===== src/rtl/morra_cinese_param.sv =====
`default_nettype none
// ============================================================================
// Module   : morra_cinese_param
// Purpose  : Parametrised rock-paper-scissors match referee, one round per clock.
// Revision : 1.0
// ============================================================================
module morra_cinese_param #(
  parameter int NUM_MOVES   = 3,
  parameter int MIN_ROUNDS  = 4,
  parameter int LEAD_TO_WIN = 2,
  parameter int NO_REPEAT   = 1,
  localparam int MOVE_W     = $clog2(NUM_MOVES + 1),
  localparam int CNT_W      = 2 * MOVE_W + 1
) (
  input  logic              clk,
  input  logic              rst_n,
  input  logic              start_i,
  input  logic [MOVE_W-1:0] p1_i,
  input  logic [MOVE_W-1:0] p2_i,
  output logic [1:0]        round_o,
  output logic [1:0]        game_o,
  output logic              done_o,
  output logic [CNT_W-1:0]  score1_o,
  output logic [CNT_W-1:0]  score2_o,
  output logic [CNT_W-1:0]  played_o
);

  localparam logic [MOVE_W-1:0]     c_num  = MOVE_W'(NUM_MOVES);
  localparam logic [MOVE_W:0]       c_half = (MOVE_W+1)'((NUM_MOVES - 1) / 2);
  localparam logic [CNT_W-1:0]      c_min  = CNT_W'(MIN_ROUNDS);
  localparam logic signed [CNT_W:0] c_lead = (CNT_W+1)'(LEAD_TO_WIN);

  localparam logic [1:0] c_none = 2'b00;
  localparam logic [1:0] c_p1   = 2'b01;
  localparam logic [1:0] c_p2   = 2'b10;
  localparam logic [1:0] c_draw = 2'b11;

  typedef enum logic [1:0] {
    S_IDLE = 2'd0,
    S_PLAY = 2'd1,
    S_OVER = 2'd2
  } state_t;

  state_t             state_q;
  logic [CNT_W-1:0]   max_q;
  logic [CNT_W-1:0]   score1_q, score2_q, played_q;
  logic [1:0]         round_q, game_q;
  logic               done_q;
  logic [1:0]         pw_q;
  logic [MOVE_W-1:0]  pm_q;

  logic               w_legal, w_blocked, w_valid;
  logic [MOVE_W:0]    w_diff;
  logic               w_p1win, w_p2win, w_end;
  logic [CNT_W-1:0]   score1_d, score2_d, played_d;
  logic signed [CNT_W:0] w_lead;
  logic [1:0]         w_result, w_round;

  always_comb begin
    w_legal   = (p1_i != '0) && (p1_i <= c_num) && (p2_i != '0) && (p2_i <= c_num);
    w_blocked = (NO_REPEAT != 0) &&
                (((pw_q == c_p1) && (p1_i == pm_q)) || ((pw_q == c_p2) && (p2_i == pm_q)));
    w_valid   = w_legal && !w_blocked;
    // (P1 - P2) mod NUM_MOVES without a divider: add NUM_MOVES back on underflow.
    if (p1_i >= p2_i) w_diff = {1'b0, p1_i} - {1'b0, p2_i};
    else              w_diff = {1'b0, p1_i} + {1'b0, c_num} - {1'b0, p2_i};
    w_p1win  = (w_diff != '0) && (w_diff <= c_half);
    w_p2win  = (w_diff > c_half);
    score1_d = score1_q + CNT_W'(w_p1win);
    score2_d = score2_q + CNT_W'(w_p2win);
    played_d = played_q + CNT_W'(1);
    w_lead   = $signed({1'b0, score1_d}) - $signed({1'b0, score2_d});
    w_end    = (played_d == max_q) ||
               ((played_d >= c_min) && ((w_lead >= c_lead) || (w_lead <= -c_lead)));
    if (score1_d > score2_d)      w_result = c_p1;
    else if (score1_d < score2_d) w_result = c_p2;
    else                          w_result = c_draw;
    if (w_p1win)      w_round = c_p1;
    else if (w_p2win) w_round = c_p2;
    else              w_round = c_draw;
  end

  always_ff @(posedge clk or negedge rst_n) begin
    if (!rst_n) begin
      state_q  <= S_IDLE;
      max_q    <= '0;
      score1_q <= '0;
      score2_q <= '0;
      played_q <= '0;
      round_q  <= c_none;
      game_q   <= c_none;
      done_q   <= 1'b0;
      pw_q     <= c_none;
      pm_q     <= '0;
    end else if (start_i) begin
      state_q  <= S_PLAY;
      max_q    <= CNT_W'({p1_i, p2_i}) + c_min;
      score1_q <= '0;
      score2_q <= '0;
      played_q <= '0;
      round_q  <= c_none;
      game_q   <= c_none;
      done_q   <= 1'b0;
      pw_q     <= c_none;
      pm_q     <= '0;
    end else if (state_q == S_PLAY) begin
      if (w_valid) begin
        score1_q <= score1_d;
        score2_q <= score2_d;
        played_q <= played_d;
        round_q  <= w_round;
        if (w_p1win) begin
          pw_q <= c_p1;
          pm_q <= p1_i;
        end else if (w_p2win) begin
          pw_q <= c_p2;
          pm_q <= p2_i;
        end else begin
          pw_q <= c_none;
          pm_q <= '0;
        end
        if (w_end) begin
          state_q <= S_OVER;
          done_q  <= 1'b1;
          game_q  <= w_result;
        end
      end else begin
        round_q <= c_none;
      end
    end else begin
      round_q <= c_none;
    end
  end

  assign round_o  = round_q;
  assign game_o   = game_q;
  assign done_o   = done_q;
  assign score1_o = score1_q;
  assign score2_o = score2_q;
  assign played_o = played_q;

endmodule
`default_nettype wire

===== config.mk =====
export PLATFORM = asap7
export DESIGN_NAME = morra_cinese_param
export DESIGN_NICKNAME = d
export VERILOG_FILES = /design/src/rtl/morra_cinese_param.sv
export SDC_FILE = /design/constraint.sdc
export NUM_CORES = 1
export LEC_CHECK = 0
export BUFFER_PORTS_ARGS = -buffer_cell BUFx2_ASAP7_75t_R
export CORE_UTILIZATION = 30
export CORNER = BC
export CTS_BUF_LIST = BUFx2_ASAP7_75t_R
export CTS_CLUSTER_SIZE = 14
export DETAILED_ROUTE_END_ITERATION = 12
export PLACE_DENSITY = 0.58
export SETUP_SLACK_MARGIN = 10.0
export SLEW_MARGIN = 25
export SYNTH_ARGS = -nofsm -noshare
export SYNTH_HDL_FRONTEND = slang
export SYNTH_SLANG_ARGS = --single-unit

===== constraint.sdc =====
# times in ps, capacitances in fF
create_clock -name clk -period 535 [get_ports clk]
set_input_delay 53.5 -clock clk [delete_from_list [all_inputs] [get_ports clk]]
set_output_delay 53.5 -clock clk [all_outputs]
set_load 0.5 [all_outputs]

# Word level (Yosys, flattened, before mapping)
# Index checks and enable logic that the tools add are counted.
# totals
regBits	31
output_inout_bits	20
# op_classes
addsub	8
n_lt_le_gt_ge	8
eq_ne	6
mux	39
n_reduce_logical	18
# op_table
operator	count
$mux W2	23
$mux W5	9
$add A5 B1 Y5	2
$reduce_bool A2 Y1	5
$ge A6 B3 Y1 const B	1
$le A6 B2 Y1 const B	1
$logic_and A1 B1 Y1	6
$mux W1	6
$sub A5 B5 Y6	1
$add A4 B3 Y5 const B	1
$add A5 B1 Y5 const B	1
$eq A5 B5 Y1	1
$ge A5 B3 Y1 const B	1
$gt A5 B5 Y1	1
$lt A5 B5 Y1	1
$eq A2 B1 Y1 const B	2
$eq A2 B2 Y1	2
$add A2 B2 Y3 const B	1
$gt A3 B1 Y1 const B	1
$le A3 B1 Y1 const B	1
$logic_or A1 B1 Y1	3
$mux W3	1
$reduce_and A3 Y1	1
$reduce_bool A3 Y1	1
6 further kinds	6

# Longest topological paths before layout
# Gate-level depths: netlist (run 1).
# logic_depth
depth_word	15
depth_mapped	19
ltp_nobuf	17

# Worst setup path before layout (run 1)
# OpenSTA, ideal clock, no wires.
# synth_path
kind	input port to flip-flop
from	input p2_i[1]
to	register game_q[1], in the netlist game_o[1]
setup_time_ps	14.6
t_arrival_ps	410.0
required_time_ps	520.4
slack_ps	110.3
cell_stages	16
n_path_buf	2
path_cell_list	BUFx6f -> OR3x1 -> OA211x2 -> AO21x1 -> BUFx6f -> OR2x2 -> XNOR2x2 -> FAx1 -> AO22x1 -> OA21x2 -> OA222x2 -> FAx1 -> AND4x1 -> AND3x1 -> OA31x2 -> OA21x2
# synth_via
elab_chain_cells	12
# synth_rtl
element	line_no	rtl
start: declaration	19	input logic [MOVE_W-1:0] p2_i,
$sub A3 B2 Y3 (tied with other cells)	66	else w_diff = {1'b0, p1_i} + {1'b0, c_num} - {1'b0, p2_i};
$mux W3	65	if (p1_i >= p2_i) w_diff = {1'b0, p1_i} - {1'b0, p2_i};
$le A3 B1 Y1 / $reduce_bool A3 Y1 (equally long branches)	67	w_p1win = (w_diff != '0) && (w_diff <= c_half);
$logic_and A1 B1 Y1	67	
$add A5 B1 Y5	69	score1_d = score1_q + CNT_W'(w_p1win);
$sub A5 B5 Y6	72	w_lead = $signed({1'b0, score1_d}) - $signed({1'b0, score2_d});
$ge A6 B3 Y1 / $le A6 B2 Y1 (equally long branches)	74	((played_d >= c_min) && ((w_lead >= c_lead) || (w_lead <= -c_lead)));
$logic_or A1 B1 Y1	74	
$logic_and A1 B1 Y1	74	
$logic_or A1 B1 Y1	73	w_end = (played_d == max_q) ||
$reduce_bool A2 Y1 (no line)	--	
$reduce_and A3 Y1 (no line)	--	
end signal: assignment	91	game_q <= c_none;
end signal: assignment	102	game_q <= c_none;
end signal: assignment	125	game_q <= w_result;
end: declaration	47	logic [1:0] round_q, game_q;
# Parallel ways exist; a longest one is shown, timed or not. The select of a mux whose other input is x is not followed.
# A chain may end at the register's enable or synchronous reset.

# Final worst setup path (run 1)
# layout_path
from	input p1_i[0]
to	register game_q[1], in the netlist game_o[1]
# layout_via
elab_chain_cells	13
# layout_rtl
element	line_no	rtl
start: declaration	18	input logic [MOVE_W-1:0] p1_i,
$add A2 B2 Y3	66	
$sub A3 B2 Y3	66	
$mux W3	65	
$le A3 B1 Y1 / $reduce_bool A3 Y1 (equally long branches)	67	
$logic_and A1 B1 Y1	67	
$add A5 B1 Y5	69	
$sub A5 B5 Y6	72	
$ge A6 B3 Y1 / $le A6 B2 Y1 (equally long branches)	74	
$logic_or A1 B1 Y1	74	
$logic_and A1 B1 Y1	74	
$logic_or A1 B1 Y1	73	
$reduce_bool A2 Y1 (no line)	--	
$reduce_and A3 Y1 (no line)	--	
# Parallel ways exist; a longest one is shown, timed or not. The select of a mux whose other input is x is not followed.

==> results.md, run 1 <==
- GRT Resource Usage Total: 5.33%
- Port Buffers: 26
- Finished Core Util: 35.1%
- Remaining max-slew budget at the tightest pin: 61.0%
- Fraction of power spent switching nets: 41.3%
- FILL cells: 549
- Routability Congestion: 0.522
- Startpoint kind of the worst setup timing path: primary input
- Area taken by multi-input logic gates: 18.2 µm²
- Core Region: 106 µm²
- Top-area cell type share of the netlist area: 34.9%
- Total die area: 154 µm²
- Sequential Power Share: 30.8%
- Period utilization: 83.3%
- Lkg Pwr: 18.9 nW
- Final setup violation count: 0
- Global route overflow: 0
- Total vias in the final route: 2202
- Startpoint-to-endpoint class of the critical path: in2reg
- Die Wd: 12.4 µm
- Unrepaired setup endpoints after global routing: no
- Ratio of routed vias to standard cells: 5.95
- Synth warn: 1
- Number of standard cells after synthesis: 243
- Inserted Diodes: 0
- Synth area leader: DFFASRHQNx1_ASAP7_75t_R
- Clock buffer depth: 2
- Floorplan row count: 38
- Total M4 wirelength after detailed routing: 34 µm
- Sum of routed wire segments on M2: 276 µm
- # hold bufs at CTS: 0
- Initial drt markers: 39
- Final count of pins violating max slew: 0
- First-pass GRT wire length: 1040 µm
- Maximum number of pins on one net before global-route repair: 31
- Number of buffers created by CTS: 5
- Max frequency: 2240 MHz
- Ports: 27
- M3 wire len: 306 µm
- Dominant delay contributor by cell family on the critical path: compound AO/OA/AOI/OAI gates
- Highest metal layer used by the detailed router: M5
- Total number of H-tree levels: 2
- Outcome: finished, final reports clean
- Clock network power share: 17.1%
- Post-layout minimum cycle time: 446 ps
- Comb pwr share: 52.2%
- Area taken by flip-flops and latches: 11.4 µm²
- Vias in the first global route: 2083
- CTS sink count: 30
- Chip height: 12.4 µm
- Effective utilization at floorplan: 30.6%
- Cell types with the largest area share after synthesis: DFFASRHQNx1_ASAP7_75t_R, XNOR2x2_ASAP7_75t_R, INVx1_ASAP7_75t_R
- Measured slew at the worst slew-check pin: 125 ps
- Path class of the lowest-slack min-delay path: in2async
- Number of buffers and inverters on the critical path: 2
- Crit path largest cell delay: 38 ps
- Power density normalized to cell area: 7320 nW/µm²
- Area growth from synthesis to layout: 14.6%
- Antenna Nets Post-Route: 0
- CTS tree: done
- Number of DRC violations after detailed routing: 0
- # nets final: 303
- Clock latency of the later-clocked register in the worst-skew pair: 37 ps
- Total of cells resized after clock tree synthesis: 0
- Fraction of final layout cells sized beyond drive strength 1: 31.6%
- Total half-perimeter wirelength after legalization and detailed placement: 482 µm
- CTS clk-pin slew, worst paths: 22 ps
- Post-synthesis cell type count: 36
- Worst hold margin: 30.3 ps
- Maximum capacitance violations: 0
- Clock Skew: 3.00 ps
- FF+latch count, synth: 30
- Worst path arrival time: 470 ps
- Root Buffer: BUFx2_ASAP7_75t_R
- Wire per inst: 1.71 µm
- Peak supply drop: 1600 µV
- Cell internal pwr: 0.161 mW
- Average size of a mapped cell: 0.134 µm²
- Wire length reported by the detailed router: 634 µm
- Max stage delay cell, worst path: FAx1_ASAP7_75t_R
- Total Neg Setup Slack: 0 ps
- Cell-by-cell listing of the critical path: BUFx2 -> INVx1 -> OR3x1 -> OA211x2 -> AO21x1 -> OR2x2 -> XNOR2x2 -> FAx1 -> AO22x1 -> OA21x2 -> OA222x2 -> FAx1 -> AND4x1 -> AND3x1 -> OA31x2 -> OA21x2
- TritonRoute pass-1 iters: 4
- Hold Violations, Final: 0
- Critical Path Fanout Max: 11
- WP data required: 559 ps
- Buffer count from post-CTS setup fixing: 0
- Mapped cell area: 32.6 µm²
- Psw: 0.113 mW
- Worst Setup End Kind: register
- Post-layout total power: 0.273 mW
- Proportion of synthesized chip area in sequential cells: 34.9%
## area by class of cell
type                            count  share of cell area (%)
Multi-Input combinational cell    160                    48.8
Sequential cell                    30                    30.5
Tap cell                           76                    5.94
Timing Repair Buffer               26                    5.08
Inverter                           40                    4.76
Tie cell                           30                    3.51
Clock buffer                        6                    1.17
Clock inverter                      2                   0.312
## power groups by stage
stage	Combinational (mW)	Sequential, mW	Clock [mW]
floorplan	0.131	0.0802	0
global placement	0.142	0.0860	0
detailed placement	0.143	0.0861	0
CTS	0.143	0.0842	0.0487
global route	0.150	0.0852	0.0507
finish	0.143	0.0842	0.0466
## registers in the layout (all words and copies together) (netlist names)
| name | count |
|---|---|
| game_o | 2 |
| score1_o | 5 |
| pm_q | 2 |
| max_q | 5 |
| played_o | 5 |
| round_o | 2 |
| pw_q | 2 |
| state_q | 2 |
| score2_o | 5 |
## cell usage in the layout (no fill, tap or decap), drive strengths merged
cell type	n
INV	42
BUF	32
DFFASRHQN	30
TIEHI	30
XNOR2	19
AO21	16
NOR2	14
NAND2	13
AND3	12
AND2	9
OR3	9
OA21	8
OAI22	8
OR2	6
AOI21	6
XOR2	6
OR4	5
AND4	5
OA211	4
OAI21	3
AO221	3
FA	3
AOI211	2
OA22	2
OR5	1
AO22	1
MAJ	1
OA222	1
NOR3	1
OA31	1
AO32	1
## worst register-to-register path, stage delays in order, from the launching register on
cell	delay [ps]
DFFASRHQNx1_ASAP7_75t_R	56
INVx1_ASAP7_75t_R	28
XNOR2x2_ASAP7_75t_R	30
AO21x1_ASAP7_75t_R	19
FAx1_ASAP7_75t_R	37
AO22x1_ASAP7_75t_R	29
OA21x2_ASAP7_75t_R	16
OA222x2_ASAP7_75t_R	26
FAx1_ASAP7_75t_R	37
AND4x1_ASAP7_75t_R	25
AND3x1_ASAP7_75t_R	21
OA31x2_ASAP7_75t_R	27
OA21x2_ASAP7_75t_R	17
## cell usage after synthesis
cell type                 n
AO21x1_ASAP7_75t_R       16
AO22x1_ASAP7_75t_R        1
AO221x1_ASAP7_75t_R       3
OAI21x1_ASAP7_75t_R       3
OA31x2_ASAP7_75t_R        1
NAND2x1_ASAP7_75t_R      13
INVx1_ASAP7_75t_R        38
OR5x1_ASAP7_75t_R         1
OA21x2_ASAP7_75t_R        8
MAJx2_ASAP7_75t_R         1
AND3x1_ASAP7_75t_R       12
NOR2x1_ASAP7_75t_R       14
OR3x1_ASAP7_75t_R         9
OR4x1_ASAP7_75t_R         5
OA222x2_ASAP7_75t_R       1
XNOR2x2_ASAP7_75t_R      18
TIEHIx1_ASAP7_75t_R       1
AOI211x1_ASAP7_75t_R      2
NOR3x1_ASAP7_75t_R        1
INVx2_ASAP7_75t_R         2
BUFx6f_ASAP7_75t_R        4
OA211x2_ASAP7_75t_R       4
AND4x2_ASAP7_75t_R        1
AO32x1_ASAP7_75t_R        1
AND2x2_ASAP7_75t_R        9
OA22x2_ASAP7_75t_R        2
AND4x1_ASAP7_75t_R        4
OAI22x1_ASAP7_75t_R       8
BUFx3_ASAP7_75t_R         1
XOR2x2_ASAP7_75t_R        6
XNOR2x1_ASAP7_75t_R       1
OR2x2_ASAP7_75t_R         6
FAx1_ASAP7_75t_R          3
DFFASRHQNx1_ASAP7_75t_R  30
AOI21x1_ASAP7_75t_R       6
BUFx2_ASAP7_75t_R         7
## through the flow
step | area, µm² | worst slack [ps] | std cells
4_1_cts | 37.3 | 94.1 | 370
2_1_floorplan | 33.9 | 110 | 272
5_1_grt | 37.3 | 79.6 | 370
6_report | 37.3 | 89.4 | 370
3_5_place_dp | 36.8 | 55.3 | 362
3_3_place_gp | 36.8 | 61.7 | 362
## kinds of logic after synthesis
| kind of cell | count (synthesis) | synth area share (%) |
|---|---|---|
| other | 1 | 0.134 |
| buffers and inverters | 52 | 9.08 |
| adder cells (fa/ha/maj) | 4 | 2.28 |
| flip-flops | 30 | 34.9 |
| AND/OR/NAND/NOR | 75 | 20.9 |
| XOR/XNOR | 25 | 12.3 |
| AO/OA/AOI/OAI | 56 | 20.3 |
## layer usage
metal	track usage [%]	up-vias
M1	-	868
M3	10.4	72
M4	1.61	19
M2	12.7	1243
M6	0	0
M7	0	-
M5	1.36	0
## worst paths after layout
kind                            depth (start not counted)          end   startpoint  slack, ps
max in group asynchronous                               1     max_q[0]        rst_n        485
min in group clk                                        2   state_q[0]      start_i         37
worst min-delay path                                    1  score1_o[3]        rst_n         30
worst max-delay path                                   16    game_o[1]      p1_i[0]         89
worst min register to register                          1    game_o[0]    game_o[0]         39
worst max register to register                         12    game_o[1]  score2_o[0]        155
Power figures use the tool's default switching activity.
==> run 2: changes to the inputs <==
Clock period 535 ps to 420 ps, I/O delays scaled along.
==> run 2 against run 1 <==
  * Register-to-register slack got worse by 100 ps
  * Worst hold slack worse by 12 ps
  * First-iteration DRC count increased by 18%
  * Critical endpoint unchanged
  * Die area did not move
  * Count of clock-buffer cells in the layout stayed put
  * Sequential power grew 27%
  * Global-route usage down 0.095 points
==> results.md, run 2 (synthesized netlist as in run 1, its figures left out) <==
- Total of cells resized after clock tree synthesis: 0
- Wire length reported by the detailed router: 632 µm
- Psw: 0.145 mW
- Initial drt markers: 46
- Number of non-filler instances in the completed layout: 382
- CTS tree: done
- Peak supply drop: 2260 µV
- # nets final: 315
- Area taken by multi-input logic gates: 18.2 µm²
- Effective utilization at floorplan: 30.6%
- Ratio of routed vias to standard cells: 6.10
- WP data required: 444 ps
- Lkg Pwr: 20.0 nW
- R2R Path End: game_o[1]
- Chip height: 12.4 µm
- Period utilization: 91.8%
- Maximum capacitance violations: 0
- Termination of the worst setup path: game_o[1]
- Outcome: finished, final reports clean
- TritonRoute pass-1 iters: 3
- Worst path arrival time: 410 ps
- Final count of pins violating max slew: 0
- Worst Setup End Kind: register
- Port Buffers: 26
- CTS clk-pin slew, worst paths: 21 ps
- Fraction of power spent switching nets: 40.7%
- Clock network power share: 16.5%
- Sequential Power Share: 30.2%
- Measured slew at the worst slew-check pin: 102 ps
- Comb pwr share: 53.3%
- Remaining max-slew budget at the tightest pin: 68.1%
- Ports: 27
- Vias in the first global route: 2171
- Area growth from synthesis to layout: 18.2%
- Unrepaired setup endpoints after global routing: no
- Startpoint kind of the worst setup timing path: primary input
- Highest-count cells in the layout ignoring fill and taps: INVx1_ASAP7_75t_R, BUFx2_ASAP7_75t_R, DFFASRHQNx1_ASAP7_75t_R, TIEHIx1_ASAP7_75t_R, XNOR2x2_ASAP7_75t_R
- Critical Path Fanout Max: 7
- Max frequency: 2590 MHz
- Root Buffer: BUFx2_ASAP7_75t_R
- CTS sink count: 30
- Leading cell type in the layout, fill and taps excluded: INVx1_ASAP7_75t_R
- Floorplan row count: 38
- GRT Resource Usage Total: 5.23%
- Post-layout minimum cycle time: 386 ps
- Die Wd: 12.4 µm
- Path class of the lowest-slack min-delay path: in2async
- DP Cell Count: 374
- Routability Congestion: 0.530
- Total Neg Setup Slack: 0 ps
- Antenna Nets Post-Route: 0
- First-pass GRT wire length: 1030 µm
- Reg-to-reg setup timing slack: 54 ps
- Critical path origin: p1_i[1]
- Number of buffers created by CTS: 5
- Startpoint-to-endpoint class of the critical path: in2reg
- Fraction of final layout cells sized beyond drive strength 1: 34.3%
- Maximum number of pins on one net before global-route repair: 31
- Hold Violations, Final: 0
- Number of DRC violations after detailed routing: 0
- Wire per inst: 1.65 µm
- Power density normalized to cell area: 9240 nW/µm²
- Clock buffer depth: 2
- Clock latency of the later-clocked register in the worst-skew pair: 37 ps
- # hold bufs at CTS: 0
- Total number of H-tree levels: 2
- Cell count of the worst reg-to-reg path: 12
- FILL cells: 557
- Clock Skew: 2.76 ps
- Core Region: 106 µm²
- Crit Reg-Reg Startpoint: score2_o[0]
- Buffer count from post-CTS setup fixing: 0
- Global route overflow: 0
- Total half-perimeter wirelength after legalization and detailed placement: 487 µm
- Total die area: 154 µm²
- Total vias in the final route: 2329
- Cell internal pwr: 0.211 mW
- Final setup violation count: 0
- Area taken by flip-flops and latches: 11.4 µm²
- Inserted Diodes: 0
## run 2: layer usage
metal	vias to the layer above	wire [µm]	share of wire, %	track usage [%]
M7	-	0	0	0
M6	0	0	0	0
M5	0	12	1.9	1.06
M4	16	43	6.8	1.47
M3	104	310	49	10.6
M2	1316	266	42	12.3
M1	893	-	-	-
## run 2: power groups by stage
stage / logic (mW) / registers (mW) / clock network [mW]
2_1_floorplan: 0.168 / 0.102 / 0
4_1_cts: 0.190 / 0.108 / 0.0599
3_5_place_dp: 0.190 / 0.110 / 0
6_report: 0.190 / 0.107 / 0.0588
3_3_place_gp: 0.189 / 0.110 / 0
5_1_grt: 0.200 / 0.109 / 0.0626
## run 2: layout make-up
class	instances	share of cell area (%)
timing repair buffer	38	7.95
clock inverter	2	0.303
tap	76	5.76
tie	30	3.41
sequential	30	29.5
multi-input combinational	160	47.3
clock buffer	6	1.14
inverter	40	4.62
## run 2: worst min-delay path by stage
| stage | start | end | slack [ps] | depth (start not counted) |
|---|---|---|---|---|
| 2_1_floorplan | rst_n | game_o[0] | 25 | 0 |
| 3_3_place_gp | game_o[0] | game_o[0] | 39 | 1 |
| 3_5_place_dp | game_o[0] | game_o[0] | 39 | 1 |
| 4_1_cts | rst_n | score1_o[3] | 20 | 1 |
| 5_1_grt | rst_n | score1_o[2] | 21 | 1 |
| 6_report | rst_n | score1_o[3] | 18 | 1 |
## run 2: per-stage QoR
step | cell area, µm² | total power, mW | hold slack [ps] | worst slack, ps | util [%]
after global routing | 38.5 | 0.371 | 20.6 | 22.6 | 36.2
after CTS | 38.5 | 0.358 | 20.1 | 36.9 | 36.2
after floorplan | 33.9 | 0.270 | 25.1 | 10.5 | -
after detailed placement | 38.0 | 0.300 | 38.8 | -2.02 | 35.7
final | 38.5 | 0.356 | 17.9 | 34.3 | 36.2
after global placement | 38.0 | 0.299 | 38.6 | 1.91 | 35.7
## run 2: critical path, stage by stage
cell and delay (ps):
BUFx2_ASAP7_75t_R 17, INVx1_ASAP7_75t_R 12, AND2x2_ASAP7_75t_R 17, OR4x1_ASAP7_75t_R 34
NAND2x1_ASAP7_75t_R 18, XNOR2x2_ASAP7_75t_R 27, AO21x1_ASAP7_75t_R 19, FAx1_ASAP7_75t_R 31
AO22x1_ASAP7_75t_R 23, OA21x2_ASAP7_75t_R 16, OA222x2_ASAP7_75t_R 26, FAx1_ASAP7_75t_R 36
AND4x1_ASAP7_75t_R 24, AND3x1_ASAP7_75t_R 21, OA31x2_ASAP7_75t_R 27, OA21x2_ASAP7_75t_R 17
==> run 3: changes to the inputs <==
Settings changed: PLACE_DENSITY 0.58 to 0.44.
Clock period 420 ps to 400 ps, I/O delays scaled along.
==> run 3 against run 2 <==
  * Register-to-register slack worse by 2 ps
  * Worst setup slack got worse by 7.6 ps
  * Total power rose by 10%
  * Non-clock buffer count increased by 15
  * Sequential power hardly changed
  * Critical path depth rose by 1
  * Die area did not move
  * Flip-flop and latch count is the same
  * Count of clock-buffer cells in the layout increased by 1
  * Global-route usage is 0.50 points higher
  * Clock skew decreased by 0.23 ps
  * Cell area increased by 3.0%
==> results.md, run 3 (synthesized netlist as in run 1, its figures left out) <==
- Peak supply drop: 2730 µV
- First-pass GRT wire length: 1110 µm
- Period utilization: 93.3%
- Clock latency of the later-clocked register in the worst-skew pair: 38 ps
- Highest-count cells in the layout ignoring fill and taps: INVx1_ASAP7_75t_R, BUFx2_ASAP7_75t_R, DFFASRHQNx1_ASAP7_75t_R, TIEHIx1_ASAP7_75t_R, BUFx3_ASAP7_75t_R
- Measured slew at the worst slew-check pin: 102 ps
- Effective utilization at floorplan: 30.6%
- FILL cells: 544
- Unrepaired setup endpoints after global routing: no
- Inserted Diodes: 0
- Root Buffer: BUFx2_ASAP7_75t_R
- Crit path largest cell delay: 38 ps
- Path class of the lowest-slack min-delay path: in2async
- Outcome: finished, final reports clean
- Remaining max-slew budget at the tightest pin: 68.3%
- Power density normalized to cell area: 9880 nW/µm²
- Global route overflow: 0
- Termination of the worst setup path: game_o[0]
- Total of cells resized after clock tree synthesis: 0
- Port Buffers: 26
- Maximum number of pins on one net before global-route repair: 31
- Number of buffers created by CTS: 5
- Total number of H-tree levels: 2
- Initial drt markers: 73
- CTS tree: done
- Startpoint kind of the worst setup timing path: primary input
- Antenna Nets Post-Route: 0
- # hold bufs at CTS: 0
- Most numerous cell on the critical path: FAx1_ASAP7_75t_R
- Worst path arrival time: 397 ps
- Crit Reg-Reg Startpoint: score2_o[0]
- Ratio of routed vias to standard cells: 6.01
- Critical Path Fanout Max: 5
- GRT Resource Usage Total: 5.74%
- Cell-by-cell listing of the critical path: BUFx2 -> INVx2 -> AND2x2 -> OR4x1 -> NAND2x1 -> XNOR2x2 -> AO21x1 -> FAx1 -> AO22x1 -> OA21x2 -> OA222x2 -> FAx1 -> AND4x1 -> AND3x1 -> OA31x2 -> OR3x1 -> OAI21x1
- Dominant delay contributor by cell family on the critical path: simple AND/OR/NAND/NOR gates
- Worst Setup End Kind: register
- Leading cell type in the layout, fill and taps excluded: INVx1_ASAP7_75t_R
- Final setup violation count: 0
- Total half-perimeter wirelength after legalization and detailed placement: 524 µm
- Wire length reported by the detailed router: 693 µm
- TritonRoute pass-1 iters: 4
- Reg-to-reg setup timing slack: 52 ps
- Clock Skew: 2.53 ps
- CTS sink count: 30
- Core Region: 106 µm²
- Clock buffer depth: 2
- Number of non-filler instances in the completed layout: 396
- Number of buffers and inverters on the critical path: 2
- Post-layout minimum cycle time: 373 ps
- Fraction of final layout cells sized beyond drive strength 1: 37.2%
- WP data required: 424 ps
- Max stage delay cell, worst path: FAx1_ASAP7_75t_R
- Cell count of the worst reg-to-reg path: 13
- # nets final: 330
- Ports: 27
- Die Wd: 12.4 µm
- Routability Congestion: 0.556
- Lkg Pwr: 21.2 nW
- Startpoint-to-endpoint class of the critical path: in2reg
- Final count of pins violating max slew: 0
- Hold Violations, Final: 0
- Total vias in the final route: 2379
- Vias in the first global route: 2192
- Instance area after placement: 39.1 µm²
- Area growth from synthesis to layout: 21.7%
- Number of DRC violations after detailed routing: 0
- Total die area: 154 µm²
- Critical path origin: p2_i[1]
- Non-Filler Cell Area, Final: 39.7 µm²
- R2R Path End: game_o[0]
- CTS clk-pin slew, worst paths: 22 ps
- DP Cell Count: 389
- Maximum capacitance violations: 0
- Floorplan row count: 38
- Max frequency: 2680 MHz
- Buffer count from post-CTS setup fixing: 0
- Wire per inst: 1.75 µm
- Cell depth of the worst setup path: 17
- Chip height: 12.4 µm
-- run 3: worst min-delay path by stage --
stage	startpoint	cells past startpoint	end	slack (ps)
finish	rst_n	1	score1_o[3]	15
global route	rst_n	1	score1_o[3]	16
CTS	rst_n	1	score1_o[3]	16
detailed placement	game_o[0]	1	game_o[0]	39
global placement	game_o[0]	1	game_o[0]	38
floorplan	rst_n	0	game_o[0]	23
-- run 3: layer usage --
metal  up-vias  wire (µm)  part of all wire, %  global-route usage (%)
M6           0          0                    0                       0
M4          21         37                  5.3                    1.87
M3          77        335                   48                    11.2
M2        1359        299                   43                    13.3
M7           -          0                    0                       0
M1         922          -                    -                       -
M5           0         20                  2.9                    1.77
-- run 3: where the power goes --
| group | internal (mW) | total [mW] | switching (mW) | leakage, nW |
|---|---|---|---|---|
| clock network | 0.0232 | 0.0630 | 0.0398 | 0.304 |
| registers | 0.0948 | 0.107 | 0.0121 | 3.19 |
| logic | 0.118 | 0.222 | 0.104 | 17.7 |
-- run 3: area by class of cell --
cell class                      instances  area [µm²]  share of cell area [%]
Tie cell                               30        1.31                    3.31
Sequential cell                        30        11.4                    28.7
Clock buffer                            7       0.510                    1.29
Tap cell                               76        2.22                    5.59
Multi-Input combinational cell        160        18.2                    45.9
Timing Repair Buffer                   53        4.26                    10.7
Inverter                               40        1.78                    4.49
-- run 3: per-stage QoR --
stage / hold slack [ps] / TNS, ps / worst slack [ps] / power (mW) / utilization (%)
floorplan: 23.1 / -5.08 / -2.68 / 0.284 / -
global placement: 38.4 / -47.3 / -12.7 / 0.333 / 36.8
detailed placement: 38.6 / -48.2 / -13.0 / 0.333 / 36.8
CTS: 16.5 / 0 / 26.0 / 0.395 / 37.3
global route: 16.3 / 0 / 15.6 / 0.410 / 37.3
finish: 15.3 / 0 / 26.8 / 0.392 / 37.3
